This run uses the IHP SG13G2 PDK with a modified .lib file. The gates' delay, capacitance and power values were changed, so the results differ from those of the original IHP SG13G2. The other PDK files (.lef, .gds, wire RC) are unchanged.

--- config.mk ---
export PLATFORM = ihp-sg13g2
export DESIGN_NAME = fetch_unit
export DESIGN_NICKNAME = d
export VERILOG_FILES = /design/src/rtl/fetch_unit.sv
export SDC_FILE = /design/constraint.sdc
export NUM_CORES = 1
export LEC_CHECK = 0
export ABC_AREA = 1
export BUFFER_PORTS_ARGS = -buffer_cell sg13g2_buf_4
export CAP_MARGIN = 20
export CORE_MARGIN = 35
export CORE_UTILIZATION = 49
export CTS_CLUSTER_DIAMETER = 80
export DETAILED_ROUTE_END_ITERATION = 7
export GPL_TIMING_DRIVEN = 0
export LIB_FILES = /design/modified/sg13g2_stdcell_typ_1p20V_25C.lib
export PLACE_DENSITY = 0.87
export SLEW_MARGIN = 20
export SYNTH_ARGS = -nofsm -noshare
export SYNTH_HDL_FRONTEND = slang
export SYNTH_SLANG_ARGS = --single-unit
--- constraint.sdc ---
create_clock -name clk -period 2.95 [get_ports clk]
set_input_delay 0.59 -clock clk [delete_from_list [all_inputs] [get_ports clk]]
set_output_delay 0.59 -clock clk [all_outputs]
set_load 0.02 [all_outputs]
--- src/rtl/fetch_unit.sv ---
// fetch_unit: PC owner issuing single-outstanding instruction fetches and presenting the held instruction
module fetch_unit #(
  parameter logic [31:0] RESET_PC  = 32'h0000_0000,
  parameter logic [31:0] NOP_INSTR = 32'h0000_0013
) (
  input  logic        clk,
  input  logic        reset,
  input  logic        stall,
  input  logic        PCSrc,
  input  logic [31:0] PCTarget,
  output logic        imem_req,
  output logic [31:0] imem_addr,
  input  logic        imem_rvalid,
  input  logic [31:0] imem_rdata,
  output logic        instr_valid,
  output logic [31:0] instr,
  output logic [6:0]  op,
  output logic [2:0]  funct3,
  output logic        funct7b5,
  output logic [31:0] pc,
  output logic [31:0] pc_plus4,
  output logic        misalign_fault,
  output logic [31:0] instret
);
  typedef enum logic [2:0] {IDLE, REQ, WAIT, VALID, FAULT} state_t;
  state_t      state_q, state_d;
  logic [31:0] pc_q, pc_d, instr_q, instr_d, instret_q, instret_d;
  logic        valid_q, valid_d, fault_q, fault_d;
  logic        retire, bad_target, capture;
  assign retire     = state_q == VALID && !stall;
  assign bad_target = retire && PCSrc && PCTarget[1:0] != 2'b00;
  assign capture    = state_q == WAIT && imem_rvalid;
  always_ff @(posedge clk) begin
    if (reset) state_q <= IDLE;
    else       state_q <= state_d;
  end
  always_comb begin
    state_d = state_q == IDLE  ? REQ :
              state_q == REQ   ? WAIT :
              state_q == WAIT  ? (imem_rvalid ? VALID : WAIT) :
              state_q == VALID ? (stall ? VALID : bad_target ? FAULT : REQ) :
              FAULT;
  end
  // A misaligned redirect still retires the instruction but leaves pc at the faulting instruction.
  always_comb begin
    pc_d      = retire && !bad_target ? (PCSrc ? PCTarget : pc_plus4) : pc_q;
    instr_d   = capture ? imem_rdata : retire ? NOP_INSTR : instr_q;
    valid_d   = capture ? 1'b1 : retire ? 1'b0 : valid_q;
    fault_d   = fault_q | bad_target;
    instret_d = instret_q + {31'b0, retire};
  end
  always_ff @(posedge clk) begin
    if (reset) begin
      pc_q      <= RESET_PC;
      instr_q   <= NOP_INSTR;
      valid_q   <= 1'b0;
      fault_q   <= 1'b0;
      instret_q <= 32'b0;
    end else begin
      pc_q      <= pc_d;
      instr_q   <= instr_d;
      valid_q   <= valid_d;
      fault_q   <= fault_d;
      instret_q <= instret_d;
    end
  end
  always_comb begin
    imem_req       = state_q == REQ;
    imem_addr      = pc_q;
    instr_valid    = valid_q;
    instr          = instr_q;
    op             = instr_q[6:0];
    funct3         = instr_q[14:12];
    funct7b5       = instr_q[30];
    pc             = pc_q;
    pc_plus4       = pc_q + 32'd4;
    misalign_fault = fault_q;
    instret        = instret_q;
  end
endmodule

--- ihp-sg13g2_excerpts/config.mk ---
# From ihp-sg13g2/config.mk (excerpt)
# The design's config.mk overrides what is set with ?=.
export DONT_USE_CELLS += \
sg13g2_lgcp_1 \
sg13g2_sighold \
sg13g2_slgcp_1 \
sg13g2_dfrbp_2
export IO_PLACER_V ?= Metal2
export IO_PLACER_H ?= Metal3
export MIN_ROUTING_LAYER    ?= Metal2
export MAX_ROUTING_LAYER    ?= Metal5
--- ihp-sg13g2_excerpts/tech.lef ---
# From ihp-sg13g2/lef/sg13g2_tech.lef (excerpt)
LAYER Metal1
  TYPE ROUTING ;
  DIRECTION HORIZONTAL ;
  PITCH 0.42 ;
  WIDTH 0.16 ;
END Metal1
LAYER Metal2
  TYPE ROUTING ;
  DIRECTION VERTICAL ;
  PITCH 0.48 ;
  WIDTH 0.20 ;
END Metal2
LAYER Metal3
  TYPE ROUTING ;
  DIRECTION HORIZONTAL ;
  PITCH 0.42 ;
  WIDTH 0.20 ;
END Metal3
LAYER Metal4
  TYPE ROUTING ;
  DIRECTION VERTICAL ;
  PITCH 0.48 ;
  WIDTH 0.20 ;
END Metal4
LAYER Metal5
  TYPE ROUTING ;
  DIRECTION HORIZONTAL ;
  PITCH 0.42 ;
  WIDTH 0.20 ;
END Metal5
# From ihp-sg13g2/lef/sg13g2_stdcell.lef (excerpt)
SITE CoreSite
  CLASS CORE ;
  SIZE 0.48 BY 3.78 ;
END CoreSite
--- ihp-sg13g2_excerpts/setRC.tcl ---
# From ihp-sg13g2/setRC.tcl (excerpt)
# kohm/um and pF/um, for estimates until the routed wires are extracted.
set_layer_rc -layer Metal2 -resistance 2.53519E-03 -capacitance 1.69121E-04
set_layer_rc -layer Metal3 -resistance 1.54329E-03 -capacitance 1.82832E-04
set_layer_rc -layer Metal4 -resistance 6.31424E-04 -capacitance 1.66454E-04
set_layer_rc -layer Metal5 -resistance 6.84051E-04 -capacitance 8.57431E-05
set_wire_rc -signal -resistance 2.07259E-03 -capacitance 1.73072E-04
set_wire_rc -clock -resistance 2.48603E-03 -capacitance 1.44812E-04
--- ihp-sg13g2_excerpts/modified/cells.lib ---
/* Modified .lib (not the original IHP SG13G2 values) */
/* Excerpt of the modified library that the flow read. It holds, for a selection of cell families,
   the type with the most total area after synthesis of run 1. It also covers part of the worst
   setup path after synthesis of run 1. Some of that path's arcs have their delay table, with only
   the index points near the path's slews and loads. Further tables are examples, with their first
   few index points only. Everything else is left out. */
/* /design/modified/sg13g2_stdcell_typ_1p20V_25C.lib (modified) */
library (sg13g2_stdcell_typ_1p20V_25C) {
  delay_model : table_lookup;
  capacitive_load_unit (1,pf);
  leakage_power_unit : "1pW";
  time_unit : "1ns";
  voltage_unit : "1V";
  nom_voltage : 1.2;
  power_lut_template (POWER_7x7ds1) {
    variable_1 : input_transition_time;
    variable_2 : total_output_net_capacitance;
  }
  lu_table_template (TIMING_DELAY_7x7ds1) {
    variable_1 : input_net_transition;
    variable_2 : total_output_net_capacitance;
  }
  power_lut_template (passive_POWER_7x1ds1) {
    variable_1 : input_transition_time;
  }
  cell (sg13g2_a22oi_1) {
    area : 10.8486;
    cell_leakage_power : 141.642;
    pin (Y) {
      direction : "output";
      function : "!((A1*A2)+(B1*B2))";
      timing () {
        related_pin : "A1";
        timing_sense : negative_unate;
        timing_type : combinational;
        cell_rise (TIMING_DELAY_7x7ds1) {
          index_1 ("0.0186, 0.0966, 0.174");
          index_2 ("0.001, 0.0234");
          values ( \
            "0.0492085, 0.16885", \
            "0.0746455, 0.199159", \
            "0.089772, 0.224387" \
          );
        }
      }
    }
    pin (A1) {
      direction : "input";
      capacitance : 0.00232771;
    }
    pin (A2) {
      direction : "input";
      capacitance : 0.00232177;
    }
    pin (B1) {
      direction : "input";
      capacitance : 0.0022784;
    }
    pin (B2) {
      direction : "input";
      capacitance : 0.00226154;
    }
  }
  cell (sg13g2_and2_1) {
    area : 9.072;
    cell_leakage_power : 85.3182;
    pin (X) {
      direction : "output";
      function : "(A*B)";
      timing () {
        related_pin : "A";
        timing_sense : positive_unate;
        timing_type : combinational;
        cell_rise (TIMING_DELAY_7x7ds1) {
          index_1 ("0.0186, 0.0966");
          index_2 ("0.001, 0.0234");
          values ( \
            "0.051712, 0.105364", \
            "0.07682, 0.131231" \
          );
        }
      }
    }
    pin (A) {
      direction : "input";
      capacitance : 0.00183064;
    }
    pin (B) {
      direction : "input";
      capacitance : 0.00182601;
    }
  }
  cell (sg13g2_buf_1) {
    area : 7.2576;
    cell_leakage_power : 90.4599;
    pin (X) {
      direction : "output";
      function : "A";
      timing () {
        related_pin : "A";
        timing_sense : positive_unate;
        timing_type : combinational;
        cell_rise (TIMING_DELAY_7x7ds1) {
          index_1 ("0.0186, 0.0966, 0.174");
          index_2 ("0.001, 0.0234, 0.039");
          values ( \
            "0.055168, 0.128, 0.176369", \
            "0.0921015, 0.165643, 0.214091", \
            "0.115205, 0.189565, 0.237921" \
          );
        }
      }
      internal_power () {
        related_pin : "A";
        rise_power (POWER_7x7ds1) {
          index_1 ("0.0186, 0.0966, 0.174");
          index_2 ("0.001, 0.0234, 0.039");
          values ( \
            "0.00428582, 0.00459332, 0.00458542", \
            "0.00408229, 0.00433433, 0.00439193", \
            "0.00411078, 0.00429568, 0.00430214" \
          );
        }
      }
    }
    pin (A) {
      direction : "input";
      capacitance : 0.00178808;
    }
  }
  cell (sg13g2_dfrbpq_1) {
    area : 48.9888;
    cell_leakage_power : 541.147;
    pin (Q) {
      direction : "output";
      function : "IQ";
      timing () {
        related_pin : "CLK";
        timing_sense : non_unate;
        timing_type : rising_edge;
        cell_rise (TIMING_DELAY_7x7ds1) {
          index_1 ("0.0186, 0.0966");
          index_2 ("0.0234, 0.039");
          values ( \
            "0.254789, 0.304603", \
            "0.298657, 0.348604" \
          );
        }
      }
    }
    pin (CLK) {
      direction : "input";
      capacitance : 0.00216035;
      internal_power () {
        rise_power (passive_POWER_7x1ds1) {
          index_1 ("0.0186, 0.0966, 0.174");
          values ( \
            "0.00872697, 0.0084218, 0.00844265" \
          );
        }
      }
    }
    pin (D) {
      direction : "input";
      capacitance : 0.0011073;
    }
    pin (RESET_B) {
      direction : "input";
      capacitance : 0.00396759;
    }
    ff (IQ,IQN) {
      clear : "RESET_B'";
      clocked_on : "CLK";
      next_state : "D";
    }
  }
  cell (sg13g2_inv_1) {
    area : 5.4432;
    cell_leakage_power : 45.9923;
    pin (Y) {
      direction : "output";
      function : "!(A)";
      timing () {
        related_pin : "A";
        timing_sense : negative_unate;
        timing_type : combinational;
        cell_rise (TIMING_DELAY_7x7ds1) {
          index_1 ("0.0186, 0.0966, 0.174");
          index_2 ("0.001, 0.0234, 0.039");
          values ( \
            "0.0199478, 0.08235, 0.124293", \
            "0.0386384, 0.123558, 0.167172", \
            "0.0479755, 0.156199, 0.2049" \
          );
        }
      }
    }
    pin (A) {
      direction : "input";
      capacitance : 0.00206456;
    }
  }
  cell (sg13g2_nand2_1) {
    area : 7.2576;
    cell_leakage_power : 90.1826;
    pin (Y) {
      direction : "output";
      function : "!(A*B)";
    }
    pin (A) {
      direction : "input";
      capacitance : 0.00207787;
    }
    pin (B) {
      direction : "input";
      capacitance : 0.00214425;
    }
  }
  cell (sg13g2_nand2_2) {
    area : 10.8864;
    pin (Y) {
      direction : "output";
      function : "!(A*B)";
      timing () {
        related_pin : "A";
        timing_sense : negative_unate;
        timing_type : combinational;
        cell_fall (TIMING_DELAY_7x7ds1) {
          index_1 ("0.0186, 0.0966, 0.174, 0.3294");
          index_2 ("0.001, 0.0468");
          values ( \
            "0.0283142, 0.131057", \
            "0.0496375, 0.173283", \
            "0.0616686, 0.20996", \
            "0.0778622, 0.267665" \
          );
        }
      }
    }
    pin (A) {
      direction : "input";
      capacitance : 0.00402597;
    }
    pin (B) {
      direction : "input";
      capacitance : 0.00411345;
    }
  }
  cell (sg13g2_nor2_1) {
    area : 7.2576;
    cell_leakage_power : 94.5328;
    pin (Y) {
      direction : "output";
      function : "!(A+B)";
      internal_power () {
        related_pin : "B";
        rise_power (POWER_7x7ds1) {
          index_1 ("0.0186, 0.0966, 0.174");
          index_2 ("0.001, 0.0234");
          values ( \
            "0.00124528, 0.00147819", \
            "0.00119877, 0.00133699", \
            "0.00128468, 0.00132466" \
          );
        }
      }
    }
    pin (A) {
      direction : "input";
      capacitance : 0.00307109;
    }
    pin (B) {
      direction : "input";
      capacitance : 0.00294825;
    }
  }
  cell (sg13g2_nor2_2) {
    area : 10.8864;
    pin (Y) {
      direction : "output";
      function : "!(A+B)";
      timing () {
        related_pin : "B";
        timing_sense : negative_unate;
        timing_type : combinational;
        cell_rise (TIMING_DELAY_7x7ds1) {
          index_1 ("0.0966, 0.174, 0.3294, 0.6408");
          index_2 ("0.001, 0.0234");
          values ( \
            "0.0582909, 0.150563", \
            "0.070225, 0.182623", \
            "0.0867754, 0.231647", \
            "0.108505, 0.301168" \
          );
        }
      }
    }
    pin (A) {
      direction : "input";
      capacitance : 0.00586135;
    }
    pin (B) {
      direction : "input";
      capacitance : 0.00566036;
    }
  }
  cell (sg13g2_nor2b_2) {
    area : 12.7008;
    pin (Y) {
      direction : "output";
      function : "!(A+!B_N)";
      timing () {
        related_pin : "B_N";
        timing_sense : positive_unate;
        timing_type : combinational;
        cell_rise (TIMING_DELAY_7x7ds1) {
          index_1 ("0.0966, 0.174");
          index_2 ("0.001, 0.0468");
          values ( \
            "0.13174, 0.284904", \
            "0.160268, 0.314328" \
          );
        }
      }
    }
    pin (A) {
      direction : "input";
      capacitance : 0.00572837;
    }
    pin (B_N) {
      direction : "input";
      capacitance : 0.00270727;
    }
  }
  cell (sg13g2_nor3_2) {
    area : 16.3296;
    pin (Y) {
      direction : "output";
      function : "!(A+B+C)";
      timing () {
        related_pin : "C";
        timing_sense : negative_unate;
        timing_type : combinational;
        cell_rise (TIMING_DELAY_7x7ds1) {
          index_1 ("0.0966, 0.174, 0.3294");
          index_2 ("0.001, 0.0468, 0.078");
          values ( \
            "0.078566, 0.319608, 0.475492", \
            "0.0946839, 0.354196, 0.510015", \
            "0.116828, 0.421273, 0.58182" \
          );
        }
      }
    }
    pin (A) {
      direction : "input";
      capacitance : 0.00581729;
    }
    pin (B) {
      direction : "input";
      capacitance : 0.00580932;
    }
    pin (C) {
      direction : "input";
      capacitance : 0.00562757;
    }
  }
  cell (sg13g2_o21ai_1) {
    area : 9.072;
    cell_leakage_power : 102.578;
    pin (Y) {
      direction : "output";
      function : "!((A1+A2)*B1)";
      timing () {
        related_pin : "A1";
        timing_sense : negative_unate;
        timing_type : combinational;
        cell_rise (TIMING_DELAY_7x7ds1) {
          index_1 ("0.0186, 0.0966, 0.174");
          index_2 ("0.001, 0.0234, 0.039");
          values ( \
            "0.0815466, 0.272825, 0.4038", \
            "0.116325, 0.312359, 0.44368", \
            "0.138938, 0.346193, 0.477995" \
          );
        }
      }
    }
    pin (A1) {
      direction : "input";
      capacitance : 0.00330412;
    }
    pin (A2) {
      direction : "input";
      capacitance : 0.00327379;
    }
    pin (B1) {
      direction : "input";
      capacitance : 0.00314544;
    }
  }
  cell (sg13g2_or2_1) {
    area : 9.072;
    cell_leakage_power : 70.0859;
    pin (X) {
      direction : "output";
      function : "(A+B)";
      timing () {
        related_pin : "A";
        timing_sense : positive_unate;
        timing_type : combinational;
        cell_rise (TIMING_DELAY_7x7ds1) {
          index_1 ("0.0186, 0.0966");
          index_2 ("0.001, 0.0234");
          values ( \
            "0.047348, 0.102766", \
            "0.0785655, 0.134424" \
          );
        }
      }
    }
    pin (A) {
      direction : "input";
      capacitance : 0.00190094;
    }
    pin (B) {
      direction : "input";
      capacitance : 0.00176878;
    }
  }
  cell (sg13g2_tiehi) {
    area : 7.2576;
    cell_leakage_power : 62.1307;
    pin (L_HI) {
      direction : "output";
      function : "1";
    }
  }
  cell (sg13g2_xnor2_1) {
    area : 14.5152;
    cell_leakage_power : 179.186;
    pin (Y) {
      direction : "output";
      function : "!(A^B)";
      timing () {
        related_pin : "B";
        timing_sense : non_unate;
        timing_type : combinational;
        cell_rise (TIMING_DELAY_7x7ds1) {
          index_1 ("0.0186, 0.0966");
          index_2 ("0.001, 0.0234");
          values ( \
            "0.0560966, 0.21445", \
            "0.0897725, 0.257305" \
          );
        }
      }
    }
    pin (A) {
      direction : "input";
      capacitance : 0.00477852;
    }
    pin (B) {
      direction : "input";
      capacitance : 0.00432506;
    }
  }
}
The following results are with the modified .lib, not the original.
# Word level (Yosys, flattened, before mapping)
# Cells that the tools add are included.
op_classes:
  add_sub_neg: 2
  mux: 12
  n_eq_ne: 3
  n_reduce_logical: 12
  bitwise: 1
ops:
  columns: ["op", "count"]
  rows:
  - ["32-bit two-way mux", 3]
  - ["32-bit by 1-bit adder with 32-bit output", 1]
  - ["32-bit by 3-bit adder with 32-bit output (second input constant)", 1]
  - ["3-bit two-way mux", 4]
  - ["3-bit by 2-bit == test with 1-bit output (second input constant)", 2]
  - ["1-bit logical AND", 5]
  - ["1-bit two-way mux", 4]
  - ["2-bit nonzero test", 2]
  - ["3-bit by 1-bit == test with 1-bit output (second input constant)", 1]
  - ["3-bit logical NOT", 1]
  - ["3-bit OR reduction", 1]
  - ["1-bit logical NOT", 2]
  - ["2-bit two-way mux", 1]
  - ["2-bit OR reduction", 1]
  - ["1-bit bitwise OR", 1]
word_totals:
  register_bits: 101
  output_inout_bits: 174

# Depth between registers and ports, before layout
# Gate-level depths: netlist of run 1.
logic_depth:
  depth_word: 10
  ltp_mapped: 19
  mapped_depth_nobuf: 19

# Least setup slack after synthesis of run 1
# Ideal clock, no wire load.
synth_timing:
  kind: "reg2out"
  from: "register pc_q[4] (netlist: imem_addr[4])"
  to: "output port pc_plus4[29]"
  path_stages_with_launch: 16
  required_ns: 2.360
  path_slack_ns: 0.211
  t_arrival_ns: 2.149
  cell_sequence: "dfrbpq_1 nor2b_2 nand4_1 nor2_2 nand2_2 nor2b_2 nand3_1 nor2_2 nand4_1 nor2_2 nand3_1 nor2_2 nand4_1 nor3_2 nand2_2 xnor2_1"
synth_via:
  elab_chain_len: 1
synth_rtl:
  columns: ["element", "line", "source"]
  rows:
  - ["start, declared", "27", "logic [31:0] pc_q, pc_d, instr_q, instr_d, instret_q, instret_d;"]
  - ["start signal, assigned", "60", "pc_q <= pc_d;"]
  - ["32-bit by 3-bit adder with 32-bit output", "76", "pc_plus4 = pc_q + 32'd4;"]
  - ["end, declared", "21", "output logic [31:0] pc_plus4,"]
# Every way passes these cells.

# Worst setup path after layout of run 1
layout_timing:
  from: "register pc_q[2] (netlist: imem_addr[2])"
  to: "output port pc_plus4[29]"
# The elaborated chain is that of the path after synthesis.

# Cells and area after synthesis of run 1, for the excerpt's cell types
synth_cells_by_type:
  columns: ["cell", "count", "total_area_um2"]
  rows:
  - ["dfrbpq_1", 101, 4947.9]
  - ["nor2_1", 113, 820.1]
  - ["buf_1", 70, 508.0]
  - ["a22oi_1", 31, 336.3]
  - ["inv_1", 55, 299.4]
  - ["nand2_1", 39, 283.0]
  - ["xnor2_1", 16, 232.2]
  - ["o21ai_1", 17, 154.2]
  - ["and2_1", 15, 136.1]
  - ["nor2b_2", 7, 88.9]
  - ["nor2_2", 7, 76.2]
  - ["nand2_2", 5, 54.4]
  - ["nor3_2", 1, 16.3]
  - ["or2_1", 1, 9.1]
  - ["tiehi", 1, 7.3]
  - ["types not in the excerpt (14)", 124, 1306.4]
  - ["total", 603, 9275.9]

# Worst setup path after synthesis of run 1, arc by arc
# Ideal clock, no wire load.
synth_launch:
  kind: "reg2out"
  launch_clk_at_ns: 0.0000
synth_arcs:
  columns: ["cell", "arc", "edge_in_out", "input_transition_ns", "output_load_pF", "cell_delay_ns", "t_out_ns"]
  rows:
  - ["dfrbpq_1", "CLK->Q", "rise->rise", 0.0000, 0.0317, 0.2709, 0.2709]
  - ["nor2b_2", "B_N->Y", "rise->rise", 0.1570, 0.0072, 0.1749, 0.4458]
  - ["nand4_1", "A->Y", "rise->fall", 0.0634, 0.0121, 0.1660, 0.6118]
  - ["nor2_2", "B->Y", "fall->rise", 0.1805, 0.0085, 0.1091, 0.7209]
  - ["nand2_2", "A->Y", "rise->fall", 0.0903, 0.0099, 0.0716, 0.7925]
  - ["nor2b_2", "A->Y", "fall->rise", 0.0583, 0.0088, 0.0741, 0.8666]
  - ["nand3_1", "A->Y", "rise->fall", 0.0686, 0.0121, 0.1339, 1.0005]
  - ["nor2_2", "B->Y", "fall->rise", 0.1379, 0.0086, 0.0997, 1.1002]
  - ["nand4_1", "A->Y", "rise->fall", 0.0827, 0.0116, 0.1695, 1.2698]
  - ["nor2_2", "B->Y", "fall->rise", 0.1765, 0.0065, 0.0984, 1.3682]
  - ["nand3_1", "A->Y", "rise->fall", 0.0808, 0.0098, 0.1239, 1.4921]
  - ["nor2_2", "B->Y", "fall->rise", 0.1206, 0.0065, 0.0863, 1.5784]
  - ["nand4_1", "A->Y", "rise->fall", 0.0706, 0.0083, 0.1374, 1.7158]
  - ["nor3_2", "C->Y", "fall->rise", 0.1448, 0.0115, 0.1463, 1.8621]
  - ["nand2_2", "A->Y", "rise->fall", 0.1400, 0.0043, 0.0663, 1.9284]
  - ["xnor2_1", "B->Y", "fall->rise", 0.0474, 0.0221, 0.2210, 2.1493]
synth_path_end:
  t_arrival_ns: 2.1493
  required_ns: 2.3600
  path_slack_ns: 0.2107

The following results are with the modified .lib, not the original.
==> results of run 1 <==
-- cell type report --
cell class	count	area, um^2
flip-flops and latches	101	4953
clock buffers	28	491.7
multi-input cells	372	3536
inverters	57	313.9
repair buffers	335	4233
fillers	744	3375
plain buffers	72	526.2
tie cells	101	733.0
-- power breakdown --
group | total (mW) | switching (mW) | internal (mW)
sequential | 1.52 | 0.0171 | 1.50
clock | 0.649 | 0.290 | 0.359
combinational | 0.250 | 0.150 | 0.0995
-- metrics by stage --
step | worst slack, ps | TNS, ps | std cells | hold WS (ps) | instance area, um^2
after floorplan | 210.7 | 0 | 703 | 331.8 | 10000
after global placement | -142.0 | -571.3 | 943 | 313.2 | 13490
after detailed placement | -241.3 | -1834 | 968 | 324.5 | 13670
after CTS | -179.6 | -1453 | 1049 | 337.4 | 14600
after global routing | -548.4 | -5413 | 1066 | 355.2 | 14790
final | -366.0 | -2967 | 1066 | 340.0 | 14790
-- flip-flops by register name, summed over array words and instances (netlist names) --
name            cells
imem_addr          32
instr              32
instret            32
state_q             3
instr_valid         1
misalign_fault      1
-- path summary, 6_finish.rpt --
kind / from / cells after the start / to / slack, ps
max reg2reg: imem_addr[2] / 29 / imem_addr[29] / -320
min reg2reg: instret[31] / 2 / instret[31] / 340
max: imem_addr[2] / 18 / pc_plus4[29] / -370
min: instret[31] / 2 / instret[31] / 340
-- routing by layer --
| metal | wire, um | vias up |
|---|---|---|
| Metal5 | 5 | - |
| Metal4 | 1038 | 2 |
| Metal3 | 14060 | 184 |
| Metal2 | 15880 | 2558 |
| Metal1 | - | 2862 |
-- cell usage after synthesis, types with 5 or more instances --
cell type,n,share of area
dfrbpq_1,101,0.53
o21ai_1,17,0.017
nor2_1,113,0.088
nand2_1,39,0.031
inv_1,55,0.032
xnor2_1,16,0.025
nor2b_1,6,0.0059
a21oi_1,22,0.022
buf_1,70,0.055
nor2b_2,7,0.0096
a221oi_1,19,0.030
and2_1,15,0.015
nand4_1,17,0.020
nor3_1,31,0.030
nor2_2,7,0.0082
nand2_2,5,0.0059
nand3_1,12,0.012
a22oi_1,31,0.036
xor2_1,6,0.0094
-- worst max-delay path, stage by stage (launching register included) --
cell,delay [ps]
dfrbpq_2,220
nand2_2,60
nor2b_2,70
nand4_1,160
nor2_2,110
nand2_2,70
nor2b_2,70
nand3_1,150
nor2_2,130
nand4_1,170
nor2_2,90
nand3_1,120
nor2_2,80
nand4_1,170
nor3_2,220
nand2_2,90
xnor2_1,160
buf_1,140
buf_8,90
-- kinds of logic (layout without fill, tap and decap cells) --
group,count (synthesis),count (layout)
and+or+nand+nor,259,259
buffers and inverters,129,492
DFF,101,101
AOI/OAI and AO/OA,91,91
xor gates and xnor gates,22,22
other,1,101
-- what timing repair did --
item,4_1_cts,5_1_grt
pin swaps,11,14
gates resized for setup,11,13
setup buffers,53,26
cloned,0,0
setup endpoints to repair,13,19
hold buffers,0,0
==> flow_summary.toml, run 1 <==
[status]
status = "finished, violations left"
violations = "max-fanout violations, negative setup slack"

[layout]
syn2layout_area_growth_pct = 59.40
final_util = 0.8142
antenna_cells = 0
final_common_cell = "buf_4"
layout.cells.most_common_list = "buf_4 (237), buf_1 (160), nor2_1 (110)"
drive_gt1_frac = 0.2927
final_nets = 1126

[clocking]
worstSkewPairLatency_ps = 340
path_clk_slew_ps = 40
clock_tree.buffer_depth = 2
cts_made_buffers = 17
htreeDepth = 4
cts_tree = "built"
clock-sinks = 101
clock_tree.root_cell = "buf_4"

[timing]
setup_violations = 12
worstMarginPinSlew_ps = 226.4
skew_ps = 3.383
drv_fanout = 1
timing.final.crit_share = 1.124
hold_viol = 0
fmax_ghz = 0.3016
period_needed_ps = 3316
relSlewSlack = 0.9097
slew_violations = 0
rsz0062_at_grt = "yes"
fin_ws_ps = -366.0

[detailed_routing]
vias = 5606
antenna_left = 0
dr.first_iter.drc_count = 352
routed_wl_um = 30980
drc = 0
viasPerCell = 5.259
routedWlPerCell_um = 29.06
drt_pass1_iterations = 5

[global_route]
grt_pass1_wl_um = 42780
use_metal3 = 0.1477
grtUsagemetal4 = 0.001428
gr-max-usage-layer = "Metal2"
antenna_found_initial = 0
overflow = 0
grt_pass1_vias = 5421
grt_start_max_net_pins = 17
metal2_usage = 0.2215
grtUsageTotal = 0.09076

[placed_design]
place_hpwl_um = 25310
gp_congestion = 0.6277
io_buffers = 240

[worst_setup_path]
path_class = "flop to primary output"
crit_fanout = 4
worstSetupStartpointType = "flop"
end_kind = "primary output"
timing.critical_path.required_ps = 2360
arrival_ps = 2730

[power_and_ir_drop]
p_per_area_nw_per_um2 = 163.3
power.total_mw = 2.415
leakagePower_nw = 322.2
irDropWorstVdd_uv = 2733

[synthesis]
ys_warn_count = 1
synth_comb_area_leader = "simple AND/OR/NAND/NOR gates"
synth-xor-area-share = 0.03443
syn_inst = 603
ys_seq_area_frac = 0.5334
synthSimpleGateAreaFrac = 0.2337
syn_area_per_cell_um2 = 15.38
ys_types = 29
synth_compound_area_frac = 0.1071
syn-cell-area_um2 = 9277
synthMuxAreaShare = 0
ys_ff_latch = 101
synthFlopType = "dfrbpq_1"

[flow_run]
maxCapViolations = 0

[floorplanning]
num_rows = 35
nWellTaps = 0
core_um2 = 18160
initial_utilization = 0.5108
die_area_um2 = 43100
die-width_um = 207.6
io_pins = 243
die_h_um = 207.6

[min_path]
hold_class = "flop to flop"
Note: power is estimated with default switching activity, not from simulation.
==> run 2: changes to the inputs <==
--- a/config.mk
+++ b/config.mk
@@ -8,13 +8,12 @@
 export ABC_AREA = 1
 export BUFFER_PORTS_ARGS = -buffer_cell sg13g2_buf_4
 export CAP_MARGIN = 20
-export CORE_MARGIN = 35
-export CORE_UTILIZATION = 49
+export CORE_UTILIZATION = 53
 export CTS_CLUSTER_DIAMETER = 80
 export DETAILED_ROUTE_END_ITERATION = 7
 export GPL_TIMING_DRIVEN = 0
 export LIB_FILES = /design/modified/sg13g2_stdcell_typ_1p20V_25C.lib
-export PLACE_DENSITY = 0.87
+export PLACE_DENSITY = 0.93
 export SLEW_MARGIN = 20
 export SYNTH_ARGS = -nofsm -noshare
 export SYNTH_HDL_FRONTEND = slang
==> constraint.sdc (replaced) <==
create_clock -name clk -period 4.25 [get_ports clk]
set_input_delay 0.85 -clock clk [delete_from_list [all_inputs] [get_ports clk]]
set_output_delay 0.85 -clock clk [all_outputs]
set_load 0.02 [all_outputs]
The following results are with the modified .lib, not the original.
==> flow_summary.toml, run 2 (synthesis gave the netlist of run 1 again) <==
[layout]
drive_gt1_frac = 0.2942
layout.cells.most_common_list = "buf_4 (241), nor2_1 (113), dfrbpq_1 (101), tiehi (101), buf_1 (95)"
register_area_um2 = 4948
final_nets = 1056
antenna_cells = 0
syn2layout_area_growth_pct = 52.63
num-fill-cells = 677
final_common_cell = "buf_4"
multi_input_area_um2 = 3482

[floorplanning]
initial_utilization = 0.5468
die_h_um = 167.3
die-width_um = 167.3
num_rows = 34
io_pins = 243
die_area_um2 = 27990
nWellTaps = 0
core_um2 = 16960

[detailed_routing]
routed_wl_um = 25430
wl_metal3_um = 11060
metal2Wirelength_um = 13450
drt_pass1_iterations = 5
viasPerCell = 5.194
wl_metal4_um = 924
drc = 0
dr.first_iter.drc_count = 381
vias = 5173
routedWlPerCell_um = 25.54
antenna_left = 0

[power_and_ir_drop]
clkPwrFrac = 0.271
leakagePower_nw = 281.6
power.total_mw = 1.677
irDropWorstVdd_uv = 2796
p_per_area_nw_per_um2 = 118.4
switching_share = 0.1905
pwr-share-seq = 0.628
switchingPower_mw = 0.3194
combinationalPowerShare = 0.102
internal_power_mw = 1.357

[worst_setup_path]
cpPeakStageDelay_ps = 290
crit_slowest_cell = "dfrbpq_1"
worstPathCellList = "nand2_2, nor2b_2, nand4_1, nor2_2, nand2_2, nor2b_2, nand3_1, nor2_2, nand2_1, nor3_1, nand3_1, nor3_1, nand2b_1, nor3_1, nand3_1, xnor2_1, buf_4"
worstSetupStartpointType = "flop"
path_delay_family = "simple AND/OR/NAND/NOR gates"
arrival_ps = 3010
crit_fanout = 5
end_kind = "primary output"
timing.critical_path.required_ps = 3400
path_class = "flop to primary output"
crit_buf_inv = 1

[placed_design]
place_hpwl_um = 21110
dp_slack_ps = 815.5
io_buffers = 240
gp_congestion = 0.5880

[global_route]
grt_pass1_wl_um = 38320
grt_pass1_vias = 5198
antenna_found_initial = 0
grtUsageTotal = 0.1215
overflow = 0
grt_start_max_net_pins = 17

[clocking]
worstSkewPairLatency_ps = 340
clock_tree.buffer_depth = 2
cts_setup_buffers = 0
htreeDepth = 4
cts_made_buffers = 17
path_clk_slew_ps = 40
cts_resized = 0
clock-sinks = 101
clock_tree.root_cell = "buf_4"
cts_hold_buffers = 0
cts_tree = "built"

[timing]
worstMarginPinSlew_ps = 215.3
setup_violations = 0
hold_ws_ps = 333.7
fmax_ghz = 0.2593
period_needed_ps = 3857
slew_violations = 0
relSlewSlack = 0.9141
hold_viol = 0
fin_ws_ps = 393.2
rsz0062_at_grt = "no"
skew_ps = 13.83
timing.final.crit_share = 0.9075
fin_tns_setup_ps = 0
drv_fanout = 1

[status]
violations = "max-fanout violations"
status = "finished, violations left"

[flow_run]
maxCapViolations = 0

[min_path]
hold_class = "flop to flop"
==> run 2: area by class of cell <==
| class | instances | share of cell area |
|---|---|---|
| Sequential cell | 101 | 0.3494 |
| Multi-Input combinational cell | 372 | 0.2459 |
| Buffer | 72 | 0.03716 |
| Inverter | 57 | 0.02217 |
| Clock buffer | 28 | 0.03473 |
| Tie cell | 101 | 0.05177 |
| Timing Repair Buffer | 265 | 0.2588 |
==> run 2: stage by stage <==
stage | utilization | instances | cell area, um^2
2_1_floorplan | - | 703 | 10000
3_3_place_gp | 0.7950 | 943 | 13490
3_5_place_dp | 0.8057 | 968 | 13670
4_1_cts | 0.8347 | 996 | 14160
5_1_grt | 0.8347 | 996 | 14160
6_report | 0.8347 | 996 | 14160
==> run 2: worst paths after layout <==
kind / from / to / slack, ps / depth (start not counted)
setup / recovery: imem_addr[3] / pc_plus4[30] / 390 / 17
hold / removal: imem_addr[0] / imem_addr[0] / 330 / 1
setup reg to reg: imem_addr[3] / imem_addr[30] / 1450 / 18
hold reg to reg: imem_addr[0] / imem_addr[0] / 330 / 1
==> run 2: worst register-to-register path, stage delays in order (launching register included) <==
cell and delay [ps]:
dfrbpq_1 290, nand2_2 100, nor2b_2 100, nand4_1 210, nor2_2 130, nand2_2 80
nor2b_2 90, nand3_1 170, nor2_2 120, nand2_1 130, nor3_1 170, nand3_1 150
nor3_1 170, nand2b_1 120, nor3_1 200, nand3_1 130, xnor2_1 150, a21oi_1 90
nor2_1 60
==> run 2: power groups by stage <==
stage | combinational, mW | clock (mW) | sequential [mW]
after floorplan | 0.0646 | 0 | 1.07
after global placement | 0.154 | 0 | 1.06
after detailed placement | 0.165 | 0 | 1.06
after CTS | 0.168 | 0.462 | 1.05
after global routing | 0.187 | 0.495 | 1.05
final | 0.170 | 0.454 | 1.05
==> run 2: per-layer routing <==
metal,track usage,share of wire,vias up
Metal4,0.001951,0.036,0
Metal1,-,-,2723
Metal5,0,0,-
Metal3,0.1841,0.43,151
Metal2,0.3155,0.53,2299
==> run 3: changes to the inputs <==
==> constraint.sdc (replaced) <==
create_clock -name clk -period 4.25 [get_ports clk]
set_input_delay 0 -clock clk [delete_from_list [all_inputs] [get_ports clk]]
set_output_delay 0 -clock clk [all_outputs]
set_load 0.02 [all_outputs]
The following results are with the modified .lib, not the original.
==> flow_summary.toml, run 3 (synthesis gave the netlist of run 1 again) <==
[status]
status = "finished, violations left"
violations = "max-fanout violations"

[layout]
fin_cells = 1064
drive_gt1_frac = 0.2754
final_nets = 1124
syn2layout_area_growth_pct = 64.60
layout.cells.most_common_list = "buf_4 (241), nor2_1 (113), dfrbpq_1 (101), tiehi (101), buf_1 (95)"
antenna_cells = 0
final_util = 0.9001
num-fill-cells = 471
final_common_cell = "buf_4"

[detailed_routing]
drt_pass1_iterations = 5
routed_wl_um = 33550
routedWlPerCell_um = 31.54
viasPerCell = 5.823
drc = 0
dr.first_iter.drc_count = 558
vias = 6196
antenna_left = 0

[power_and_ir_drop]
p_per_area_nw_per_um2 = 114.1
clkPwrFrac = 0.270
switchingPower_mw = 0.3613
power.total_mw = 1.743
irDropWorstVdd_uv = 2422
combinationalPowerShare = 0.125
internal_power_mw = 1.381
switching_share = 0.2073
leakagePower_nw = 254.4
pwr-share-seq = 0.605

[timing]
worstMarginPinSlew_ps = 241.2
fmax_ghz = 0.3181
drv_fanout = 1
setup_violations = 0
hold_viol = 0
rsz0062_at_grt = "no"
period_needed_ps = 3144
relSlewSlack = 0.9038
hold_ws_ps = 3.642
skew_ps = 10.49
slew_violations = 0
timing.final.crit_share = 0.7397
fin_tns_setup_ps = 0

[clocking]
path_clk_slew_ps = 40
worstSkewPairLatency_ps = 340
clock_tree.buffer_depth = 2
clock-sinks = 101
clock_tree.root_cell = "buf_4"
cts_made_buffers = 17
cts_setup_buffers = 0
htreeDepth = 4
cts_tree = "built"

[global_route]
grt_pass1_wl_um = 49560
grtUsagemetal4 = 0.01983
grtUsageTotal = 0.1598
overflow = 0
metal2_usage = 0.4355
antenna_found_initial = 0
gr-max-usage-layer = "Metal2"
grt_pass1_vias = 6092
grt_start_max_net_pins = 17
use_metal3 = 0.2134

[min_path]
whs_path_depth = 3
hold_class = "primary input to flop"

[floorplanning]
initial_utilization = 0.5468
nWellTaps = 0
die_area_um2 = 27990
num_rows = 34
die-width_um = 167.3
io_pins = 243
core_um2 = 16960
die_h_um = 167.3

[worst_setup_path]
cp.depth = 17
timing.critical_path.required_ps = 4250
reg2regPathDepth = 18
cpPeakStageDelay_ps = 310
crit_slowest_cell = "dfrbpq_1"
path_class = "flop to primary output"
crit_fanout = 5
crit_buf_inv = 1
worstPathCellList = "nand2_2, nor2b_2, nand4_1, nor2_2, nand2_2, nor2b_2, nand3_1, nor2_2, nand4_1, nor2_2, nand3_1, nor2_2, nand4_1, nor3_2, a21oi_1, nor2_2, buf_4"
arrival_ps = 3140
cp_common_cell = "nor2_2"
worstSetupStartpointType = "flop"
end_kind = "primary output"
path_delay_family = "simple AND/OR/NAND/NOR gates"

[placed_design]
gp_congestion = 0.5880
place_hpwl_um = 21110
dp_cells = 968
io_buffers = 240

[flow_run]
maxCapViolations = 0
## run 3: cell types whose count changed in the layout (fill, tap and decap cells not counted)
cell,delta
dlygate4sd3_1,+68
## run 3: per-layer routing
metal	routed length, um	vias to the layer above	share of wire
Metal4	3073	8	0.092
Metal2	17250	2933	0.51
Metal5	64	-	0.0019
Metal1	-	2865	-
Metal3	13160	390	0.39
## run 3: path summary, 6_finish.rpt
check,from,slack [ps],end
min reg2reg,imem_addr[0],340,imem_addr[0]
max reg2reg,imem_addr[2],1270,imem_addr[31]
min,PCSrc,4,imem_addr[3]
max,imem_addr[2],1110,pc_plus4[27]
## run 3: power by group through the flow
stage | registers, mW | clock network (mW) | logic (mW)
floorplan | 1.07 | 0 | 0.0646
global placement | 1.06 | 0 | 0.154
detailed placement | 1.06 | 0 | 0.165
CTS | 1.05 | 0.462 | 0.200
global route | 1.06 | 0.502 | 0.234
finish | 1.05 | 0.470 | 0.219
## run 3: tightest hold or removal path: cells and delay by family
family / cells / cell delay, ps
AOI/OAI and AO/OA: 2 / 190
buffers and inverters: 1 / 120
## run 3: stage by stage
step	area, um^2	setup WS (ps)
global route	15270	779.1
finish	15270	1106
global placement	13490	1653
detailed placement	13670	1524
CTS	15270	1277
floorplan	10000	1816
## run 3: repair_timing
item                                   CTS  global route
gates resized for setup                  0             0
hold buffers                            68             0
endpoints found under the hold margin   68             0
## run 3: area by class of cell
class | instances | area (um^2) | area share
repair buffers | 333 | 4776 | 0.3127
flip-flops and latches | 101 | 4948 | 0.3240
tie cells | 101 | 733.0 | 0.04800
clock buffers | 28 | 491.7 | 0.03220
plain buffers | 72 | 526.2 | 0.03446
multi-input cells | 372 | 3482 | 0.2280
inverters | 57 | 313.9 | 0.02056
